===== config.mk =====
export PLATFORM = asap7
export DESIGN_NAME = uart_rx_frontend
export DESIGN_NICKNAME = d
export VERILOG_FILES = /design/src/rtl/uart_rx_frontend.sv
export SDC_FILE = /design/constraint.sdc
export NUM_CORES = 1
export LEC_CHECK = 0
export BUFFER_PORTS_ARGS = -buffer_cell BUFx2_ASAP7_75t_R
export CAP_MARGIN = 20
export CORE_MARGIN = 1.5
export CORE_UTILIZATION = 29
export CORNER = BC
export DETAILED_ROUTE_END_ITERATION = 10
export PLACE_DENSITY_LB_ADDON = 0.1
export SYNTH_ARGS = -nofsm -noshare
export SYNTH_HDL_FRONTEND = slang
export SYNTH_SLANG_ARGS = --single-unit

===== constraint.sdc =====
# times in ps, capacitances in fF
create_clock -name clk -period 240 [get_ports clk]
set_input_delay 48 -clock clk [delete_from_list [all_inputs] [get_ports clk]]
set_output_delay 48 -clock clk [all_outputs]
set_load 2 [all_outputs]

===== src/rtl/uart_rx_frontend.sv =====
// 8N1 UART receiver: 2-flop synchroniser, 16x oversampling with 3-sample majority vote.
// Delivers each well-framed byte on RX_data (held) with a one-cycle byte_done strobe.
module uart_rx_frontend #(
    parameter int TICK_DIV   = 54,
    parameter int OVERSAMPLE = 16
) (
    input  logic       clk,
    input  logic       rst_n,
    input  logic       rx,
    output logic [7:0] RX_data,
    output logic       byte_done,
    output logic       frame_err,
    output logic       rx_busy
);

    localparam int            TW        = (TICK_DIV > 2) ? $clog2(TICK_DIV) : 1;
    localparam logic [TW-1:0] TICK_MAX  = TW'(TICK_DIV - 1);
    localparam logic [3:0]    S_LAST    = 4'(OVERSAMPLE - 1);
    localparam logic [3:0]    S_SMP_A   = 4'd7;
    localparam logic [3:0]    S_SMP_B   = 4'd8;
    localparam logic [3:0]    S_DECIDE  = 4'd9;

    typedef enum logic [2:0] {
        IDLE       = 3'd0,
        START      = 3'd1,
        DATA       = 3'd2,
        STOP       = 3'd3,
        BREAK_WAIT = 3'd4
    } state_t;

    state_t        state_r;
    logic          sync1_r;
    logic          sync2_r;
    logic          prev_r;
    logic [TW-1:0] tick_cnt_r;
    logic [3:0]    s_cnt_r;
    logic [2:0]    bit_idx_r;
    logic          smp_a_r;
    logic          smp_b_r;
    logic [7:0]    shift_r;
    logic          rx_s;
    logic          fall_s;
    logic          tick_s;
    logic          maj_s;
    logic          decide_s;
    logic          bit_end_s;

    function automatic logic majority3(input logic a, input logic b, input logic c);
        return (a & b) | (a & c) | (b & c);
    endfunction

    assign rx_s      = sync2_r;
    assign fall_s    = prev_r & ~rx_s;
    assign tick_s    = (state_r != IDLE) && (tick_cnt_r == TICK_MAX);
    // Third vote is the live synchronised sample taken on the s = 9 tick itself.
    assign maj_s     = majority3(smp_a_r, smp_b_r, rx_s);
    assign decide_s  = tick_s && (s_cnt_r == S_DECIDE);
    assign bit_end_s = tick_s && (s_cnt_r == S_LAST);

    // Synchroniser, oversample timing, receive FSM and registered outputs.
    always_ff @(posedge clk) begin
        if (!rst_n) begin
            state_r    <= IDLE;
            sync1_r    <= 1'b1;
            sync2_r    <= 1'b1;
            prev_r     <= 1'b1;
            tick_cnt_r <= {TW{1'b0}};
            s_cnt_r    <= 4'd0;
            bit_idx_r  <= 3'd0;
            smp_a_r    <= 1'b0;
            smp_b_r    <= 1'b0;
            shift_r    <= 8'h00;
            RX_data    <= 8'h00;
            byte_done  <= 1'b0;
            frame_err  <= 1'b0;
            rx_busy    <= 1'b0;
        end else begin
            sync1_r   <= rx;
            sync2_r   <= sync1_r;
            prev_r    <= rx_s;
            byte_done <= 1'b0;
            frame_err <= 1'b0;

            // Tick counter is parked at 0 in IDLE so its phase follows the start edge.
            if ((state_r == IDLE) || tick_s) begin
                tick_cnt_r <= {TW{1'b0}};
            end else begin
                tick_cnt_r <= tick_cnt_r + {{(TW-1){1'b0}}, 1'b1};
            end

            if (tick_s) begin
                s_cnt_r <= (s_cnt_r == S_LAST) ? 4'd0 : (s_cnt_r + 4'd1);
                if (s_cnt_r == S_SMP_A) begin
                    smp_a_r <= rx_s;
                end
                if (s_cnt_r == S_SMP_B) begin
                    smp_b_r <= rx_s;
                end
            end

            case (state_r)
                IDLE: begin
                    s_cnt_r <= 4'd0;
                    if (fall_s) begin
                        state_r <= START;
                        rx_busy <= 1'b1;
                    end
                end
                START: begin
                    if (decide_s && maj_s) begin
                        state_r <= IDLE;
                        rx_busy <= 1'b0;
                    end else if (bit_end_s) begin
                        state_r   <= DATA;
                        bit_idx_r <= 3'd0;
                    end
                end
                DATA: begin
                    if (decide_s) begin
                        shift_r <= {maj_s, shift_r[7:1]};
                    end
                    if (bit_end_s) begin
                        if (bit_idx_r == 3'd7) begin
                            state_r <= STOP;
                        end else begin
                            bit_idx_r <= bit_idx_r + 3'd1;
                        end
                    end
                end
                // Stop bit is judged mid-bit so a new start edge can follow immediately.
                STOP: begin
                    if (decide_s) begin
                        if (maj_s) begin
                            RX_data   <= shift_r;
                            byte_done <= 1'b1;
                            state_r   <= IDLE;
                            rx_busy   <= 1'b0;
                        end else begin
                            frame_err <= 1'b1;
                            state_r   <= BREAK_WAIT;
                        end
                    end
                end
                BREAK_WAIT: begin
                    if (rx_s) begin
                        state_r <= IDLE;
                        rx_busy <= 1'b0;
                    end
                end
                default: begin
                    state_r <= IDLE;
                    rx_busy <= 1'b0;
                end
            endcase
        end
    end

endmodule


==> results.ini, run 1 <==
[routing]
vias = 1716
routedWlPerCell_microns = 1.53
m3_wirelength_microns = 218
first_iter_violations = 58
top_layer = M5
drc = 0
route.m4.wl_microns = 15
final_antenna_net_count = 0
finalWirelength_microns = 463
dr.pass1.iters = 2
via_per_inst = 5.68
wl_m2_microns = 219

[worst_setup_path]
cp.required_ps = 274
reg2reg_from = smp_a_r
cp.arrival_ps = 256
endpoint_kind = register
crit_type = reg2reg
worst_setup_path_start_kind = register
reg2reg_slack_ps = 18
crit_fanout = 17
worstRegToRegCells = 6
rr_endpoint = RX_data[5]

[place]
globalplace.congestion = 0.500
dpl.hpwl_microns = 332
portBuffers = 13

[yosys]
synth_area_sq_um = 26.8
synth_seq_cells = 40
synth.distinct_cells = 28
synth_area_per_cell_sq_um = 0.128
synth_fp_nets = 212
netlist_instances = 209
synth-seq-area-share_pct = 43.5
ys_warn_count = 1

[timing]
holdWs_ps = 17.8
fin_setup_tns_ps = 0
fin_skew_ps = 3.65
setup_viol = 0
fmax_mhz = 4510
maxSlewViolCount = 0
period_needed_ps = 222
worst_pin_slew_ps = 58.9
finalHoldViolCount = 0
relSlewSlack_pct = 81.6
finalCritPeriodShare_pct = 92.5
rsz0062_at_grt = false

[floorplanning]
num_rows = 35
io_pins = 14
core_area_sq_um = 90.3
die_w_microns = 12.6
die-area_sq_um = 159
chipHeight_microns = 12.6
start_util_pct = 29.7

[layout]
final_core_util_pct = 34.0
fin_nets = 234
drive_gt1_share_pct = 35.8
mostFrequentLayoutCell = DFFHQNx1
n_fill_cell = 446
final_cell_mix = DFFHQNx1, INVx1, NAND2x1, OA211x2, BUFx2
area_growth_pct = 14.6
diodes = 0

[flow_run]
drv_cap = 0

[clocking]
cts_resized = 0
cts_tree = done
cts_root_buffer = BUFx2
hold_buffers = 0
insertion_delay_ps = 41
h-tree-depth = 2
clk_pin_slew_ps = 31
cts_setup_buffers = 0
cts-buffers-inserted = 5
clock-sinks = 40
clock_path_buffers = 2

[status]
status = complete, no violations

[power]
p_per_area_nw_per_um2 = 19600
leakage_nw = 19.9
max-vdd-ir-drop_uv = 5270

[min_path]
hold_end = sync1_r
hold_depth = 2
hold_path.startpoint = rx
hold_path_class = in2reg

[global_routing]
grt_pass1_wl_microns = 772
grt.overflow.total = 0
grtUsageTotal_pct = 3.66
first_global_vias = 1692
grt_max_degree = 27

## final cells by class
class	count	area, sq um	area share (%)
timing repair buffer	22	1.74	5.65
tap	70	2.04	6.64
multi-input combinational	126	12.7	41.4
clock buffer	6	0.802	2.61
inverter	36	1.57	5.13
clock inverter	2	0.190	0.617
sequential	40	11.7	38.0
## report_power, final
| part | internal, mW | total (mW) | switching, mW |
|---|---|---|---|
| Clock | 0.0906 | 0.188 | 0.0974 |
| Combinational | 0.0747 | 0.143 | 0.0683 |
| Sequential | 0.264 | 0.272 | 0.00760 |
## critical path: stages (launching register included)
cell and delay [ps]:
DFFHQNx1 47, MAJx2 28, OR5x1 38, OR3x1 26
OR2x2 36, NAND2x1 14, OA211x2 21
## cells by family (layout without fill, tap and decap cells)
family                     after synthesis  after routing  synth area share, %
adders and majority gates                1              1                0.489
and+or+nand+nor                         74             74                 25.3
DFF                                     40             40                 43.5
buffers and inverters                   43             66                 9.08
xor gates and xnor gates                 4              4                 2.39
AOI/OAI and AO/OA                       47             47                 19.2
## registers in the layout (all words and copies together), names as in the netlist
| signal | cells |
|---|---|
| RX_data | 8 |
| bit_idx_r | 3 |
| byte_done | 1 |
| frame_err | 1 |
| prev_r | 1 |
| rx_busy | 1 |
| rx_s | 1 |
| s_cnt_r | 4 |
| shift_r | 8 |
| smp_a_r | 1 |
| smp_b_r | 1 |
| state_r | 3 |
| sync1_r | 1 |
| tick_cnt_r | 6 |
## layer usage
| layer | global-route usage, % | vias up |
|---|---|---|
| M1 | - | 740 |
| M6 | 0 | 0 |
| M3 | 6.99 | 34 |
| M2 | 8.54 | 932 |
| M4 | 1.20 | 10 |
| M7 | 0 | - |
| M5 | 1.11 | 0 |
## synthesized netlist by cell type (all sizes together)
master / number / area share [%]
XOR2: 3 / 1.8
OR4: 5 / 2.0
OAI21: 4 / 1.7
XNOR2: 1 / 0.60
OA21: 10 / 3.8
NOR2: 7 / 2.3
BUF: 7 / 3.2
AND4: 2 / 0.76
OR2: 5 / 1.6
INV: 36 / 5.9
NAND2: 21 / 6.9
MAJ: 1 / 0.49
AO21: 9 / 2.9
DFFHQN: 40 / 44
AND2: 10 / 3.3
OA211: 20 / 8.7
AND3: 10 / 3.7
AOI21: 2 / 0.87
AOI211: 1 / 0.65
AO221: 1 / 0.54
OR5: 2 / 0.87
OR3: 12 / 4.0
## worst max path at each step
stage / cells after the start / slack [ps] / startpoint / endpoint
finish: 6 / 18 / smp_a_r / RX_data[5]
global route: 6 / 10 / rx_s / RX_data[7]
CTS: 6 / 18 / smp_a_r / RX_data[5]
detailed placement: 6 / 17 / smp_a_r / RX_data[6]
global placement: 6 / 15 / smp_a_r / RX_data[5]
floorplan: 8 / 19 / rx_s / RX_data[3]
## through the flow
step                      std cells  power, mW  worst slack (ps)  cell area [sq um]
after global routing            302      0.622              10.2               30.7
final                           302      0.603              18.1               30.7
after CTS                       302      0.608              18.4               30.7
after global placement          294      0.427              15.3               29.7
after detailed placement        294      0.426              17.1               29.7
after floorplan                 209      0.400              18.6               26.8
Note: power is estimated with default switching activity, not from simulation.
==> run 2: changes to the inputs <==
--- a/config.mk
+++ b/config.mk
@@ -7,11 +7,14 @@
 export LEC_CHECK = 0
 export BUFFER_PORTS_ARGS = -buffer_cell BUFx2_ASAP7_75t_R
 export CAP_MARGIN = 20
+export CORE_ASPECT_RATIO = 0.5
 export CORE_MARGIN = 1.5
 export CORE_UTILIZATION = 29
 export CORNER = BC
 export DETAILED_ROUTE_END_ITERATION = 10
 export PLACE_DENSITY_LB_ADDON = 0.1
+export SETUP_SLACK_MARGIN = 40.0
+export SKIP_CTS_REPAIR_TIMING = 1
 export SYNTH_ARGS = -nofsm -noshare
 export SYNTH_HDL_FRONTEND = slang
 export SYNTH_SLANG_ARGS = --single-unit
==> run 2 against run 1 <==
  * Combinational power is 4% higher
  * Register-to-register slack improved by 12 ps
  * Hold slack got worse by 0.098 ps
  * Via count increased by 4.5%
  * Sequential power barely moved
  * Largest cell class unchanged
  * Count of clock-buffer cells in the layout up 2
  * Global-route usage is essentially flat
  * Highest routed layer unchanged
  * Core utilization is 1.2 points higher
  * Critical path depth stayed put
==> results.ini, run 2 (same netlist as run 1, synthesis figures left out) <==
[clocking]
clk_pin_slew_ps = 18
cts-buffers-inserted = 5
h-tree-depth = 2
cts_root_buffer = BUFx4
cts_tree = done
clock_path_buffers = 2
clock-sinks = 40
insertion_delay_ps = 43

[layout]
reg_top3 = RX_data (8), shift_r (8), tick_cnt_r (6)
final_cell_mix = DFFHQNx1, INVx1, NAND2x1, OA211x2, BUFx3
final_core_util_pct = 35.2
mostFrequentLayoutCell = DFFHQNx1
drive_gt1_share_pct = 38.5
fin_nets = 241
area_growth_pct = 15.3
diodes = 0
design_area_sq_um = 30.9
n_fill_cell = 429

[worst_setup_path]
cp.arrival_ps = 246
endpoint_kind = register
worst_setup_path_start_kind = register
crit_slowest_cell = DFFHQNx1
cp.required_ps = 276
reg2reg_slack_ps = 30
crit_fanout = 6
crit_type = reg2reg
critPathMaxStageDelay_ps = 45
crit_chain = OR4x2 > OR3x2 > OR3x1 > AOI211x1 > OA211x2 > OA21x2

[routing]
first_iter_violations = 17
drc = 0
vias = 1794
finalWirelength_microns = 490
dr.pass1.iters = 2
via_per_inst = 6.25
routedWlPerCell_microns = 1.71
final_antenna_net_count = 0

[min_path]
hold_path_class = in2reg

[timing]
fin_skew_ps = 2.45
setup_viol = 0
rsz0062_at_grt = true
period_needed_ps = 210
maxSlewViolCount = 0
fin_setup_tns_ps = 0
finalHoldViolCount = 0
worst_pin_slew_ps = 47.6
fmax_mhz = 4770
relSlewSlack_pct = 85.1
finalCritPeriodShare_pct = 87.4

[power]
switchingPower_mw = 0.165
switching_share_pct = 26.4
p_total_mw = 0.623
share_seq_of_total_power_pct = 43.4
internal_power_mw = 0.458
p_per_area_nw_per_um2 = 20200
p_comb_share_pct = 23.9
clkPwrFrac_pct = 32.7
max-vdd-ir-drop_uv = 4370
leakage_nw = 21.3

[floorplanning]
die-area_sq_um = 163
chipHeight_microns = 9.80
core_area_sq_um = 87.8
die_w_microns = 16.6
io_pins = 14
num_rows = 24
start_util_pct = 30.5

[flow_run]
drv_cap = 0

[place]
portBuffers = 13
globalplace.congestion = 0.503
place_area_sq_um = 28.9
dpl.hpwl_microns = 329

[global_routing]
grt.overflow.total = 0
grt_max_degree = 27
first_global_vias = 1547
grt_pass1_wl_microns = 763
grtUsageTotal_pct = 3.71

[status]
status = complete, no violations

run 2: changes by cell type in the layout (fill, tap and decap cells not counted), moves of 2 or more:
cell | before | now
OR3x1 | 11 | 9
BUFx4 | 0 | 5
BUFx12 | 0 | 2
OR3x2 | 1 | 3
BUFx3 | 9 | 15
BUFx2 | 18 | 13
run 2: routing by layer:
layer / track usage, % / wire [microns]
M6: 0 / 0
M4: 1.80 / 29
M5: 0.907 / 8
M3: 6.32 / 217
M7: 0 / 0
M2: 9.03 / 233
run 2: power groups by stage:
stage / registers [mW] / logic, mW / clock network (mW)
6_report: 0.270 / 0.149 / 0.204
5_1_grt: 0.270 / 0.156 / 0.214
4_1_cts: 0.270 / 0.144 / 0.207
3_5_place_dp: 0.280 / 0.144 / 0
3_3_place_gp: 0.280 / 0.144 / 0
2_1_floorplan: 0.285 / 0.116 / 0
run 2: cell type report:
type | instances | area (sq um) | area share (%)
timing repair buffer | 28 | 2.26 | 7.31
clock buffer | 8 | 1.09 | 3.54
sequential | 40 | 11.7 | 37.7
tap | 48 | 1.40 | 4.53
inverter | 36 | 1.57 | 5.09
multi-input combinational | 127 | 12.9 | 41.8
run 2: critical path, delay by kind of cell (launching register included):
| family | cells | cell delay, ps |
|---|---|---|
| AOI/OAI and AO/OA | 3 | 62 |
| and+or+nand+nor | 3 | 95 |
| DFF | 1 | 45 |
run 2: path summary, 6_finish.rpt:
check | start | endpoint | depth (start not counted)
setup reg to reg | tick_cnt_r[4] | state_r[1] | 6
setup / recovery | tick_cnt_r[4] | state_r[1] | 6
hold / removal | rx | sync1_r | 2
hold reg to reg | sync1_r | rx_s | 1
run 2: stage by stage:
stage,hold WS (ps),setup WS (ps),std cells
3_3_place_gp,31.0,16.7,270
2_1_floorplan,30.4,19.7,209
6_report,17.7,30.3,287
3_5_place_dp,31.5,13.4,270
5_1_grt,16.5,24.7,287
4_1_cts,17.5,16.8,278
==> run 3: changes to the inputs <==
--- a/config.mk
+++ b/config.mk
@@ -9,7 +9,7 @@
 export CAP_MARGIN = 20
 export CORE_ASPECT_RATIO = 0.5
 export CORE_MARGIN = 1.5
-export CORE_UTILIZATION = 29
+export CORE_UTILIZATION = 48
 export CORNER = BC
 export DETAILED_ROUTE_END_ITERATION = 10
 export PLACE_DENSITY_LB_ADDON = 0.1
==> run 3 against run 2 <==
  * Sequential power barely moved
  * Largest power group unchanged
  * Combinational power about the same
  * Highest routed layer unchanged
  * Via count grew 0.89%
==> results.ini, run 3 (same netlist as run 1, synthesis figures left out) <==
[power]
share_seq_of_total_power_pct = 47.8
switchingPower_mw = 0.162
clkPwrFrac_pct = 26.3
internal_power_mw = 0.409
p_comb_share_pct = 25.9
leakage_nw = 21.8
p_per_area_nw_per_um2 = 18500
max-vdd-ir-drop_uv = 5930
switching_share_pct = 28.4

[floorplanning]
chipHeight_microns = 8.29
start_util_pct = 49.6
io_pins = 14
num_rows = 19
core_area_sq_um = 54.0
die-area_sq_um = 112
die_w_microns = 13.6

[place]
place_area_sq_um = 28.6
place_inst = 260
globalplace.congestion = 0.498
dpl.hpwl_microns = 299
portBuffers = 13

[layout]
mostFrequentLayoutCell = INVx1
design_area_sq_um = 30.8
reg_top3 = RX_data (8), shift_r (8), tick_cnt_r (6)
final_cell_count_no_fill = 279
drive_gt1_share_pct = 41.9
diodes = 0
area_growth_pct = 14.8
n_fill_cell = 302
final_cell_mix = INVx1, DFFHQNx1, OA211x2, NAND2x1, BUFx2
fin_nets = 243

[timing]
fin_skew_ps = 3.49
finalHoldViolCount = 0
finalCritPeriodShare_pct = 84.7
setup_viol = 0
maxSlewViolCount = 0
worst_pin_slew_ps = 47.4
period_needed_ps = 203
fmax_mhz = 4920
relSlewSlack_pct = 85.2
rsz0062_at_grt = true
holdWs_ps = 20.6
fin_setup_tns_ps = 0

[routing]
first_iter_violations = 51
wl_m2_microns = 196
m3_wirelength_microns = 204
vias = 1810
dr.pass1.iters = 4
top_layer = M5
finalWirelength_microns = 441
final_antenna_net_count = 0
route.m4.wl_microns = 31
routedWlPerCell_microns = 1.58
via_per_inst = 6.49
drc = 0

[global_routing]
grt_pass1_wl_microns = 719
grt_max_degree = 27
grtUsageTotal_pct = 4.93
first_global_vias = 1652
grt.overflow.total = 0

[worst_setup_path]
worst_setup_path_start_kind = register
cp.arrival_ps = 232
crit_type = reg2reg
cp.required_ps = 269
endpoint_kind = register
crit_fanout = 6

[min_path]
hold_path_class = in2reg

[flow_run]
drv_cap = 0

[clocking]
clk_pin_slew_ps = 27
clock-sinks = 40
cts_root_buffer = BUFx2
insertion_delay_ps = 40
h-tree-depth = 2
cts-buffers-inserted = 5
cts_tree = done
clock_path_buffers = 2

[status]
status = complete, no violations

-- run 3: per-layer routing --
| layer | up-vias | GRT usage [%] |
|---|---|---|
| M1 | 760 | - |
| M2 | 949 | 11.3 |
| M3 | 85 | 9.22 |
| M4 | 16 | 2.10 |
| M5 | 0 | 1.43 |
| M6 | 0 | 0 |
| M7 | - | 0 |
-- run 3: critical path, cell delays in order (launching register included) --
cell	delay, ps
DFFHQNx1	42
OR4x2	39
OR3x2	32
BUFx3	17
OR4x1	29
OR3x1	23
AOI21x1	9
-- run 3: worst paths after layout --
kind / start / end / slack, ps / cells past startpoint
max reg2reg: tick_cnt_r[5] / bit_idx_r[2] / 37 / 6
max: tick_cnt_r[5] / bit_idx_r[2] / 37 / 6
min reg2reg: sync1_r / rx_s / 31 / 1
min: rx / sync1_r / 21 / 2
-- run 3: power by group through the flow --
stage | combinational (mW) | sequential, mW | clock, mW
2_1_floorplan | 0.116 | 0.285 | 0
3_3_place_gp | 0.142 | 0.282 | 0
3_5_place_dp | 0.142 | 0.282 | 0
4_1_cts | 0.142 | 0.272 | 0.152
5_1_grt | 0.155 | 0.274 | 0.161
6_report | 0.148 | 0.273 | 0.150
-- run 3: final cells by class --
| type | count | area [sq um] | area share (%) |
|---|---|---|---|
| timing repair buffer | 29 | 2.35 | 7.63 |
| sequential | 40 | 11.7 | 38.1 |
| inverter | 36 | 1.57 | 5.12 |
| clock buffer | 7 | 0.671 | 2.18 |
| multi-input combinational | 128 | 13.3 | 43.1 |
| tap | 38 | 1.11 | 3.60 |
| clock inverter | 1 | 0.0729 | 0.237 |
-- run 3: through the flow --
step           utilization (%)  setup WS [ps]  power, mW
2_1_floorplan                -           19.7      0.400
3_3_place_gp              53.0           21.9      0.424
3_5_place_dp              53.0           20.4      0.424
4_1_cts                   54.4           20.9      0.566
5_1_grt                   57.0           31.2      0.589
6_report                  57.0           36.7      0.571
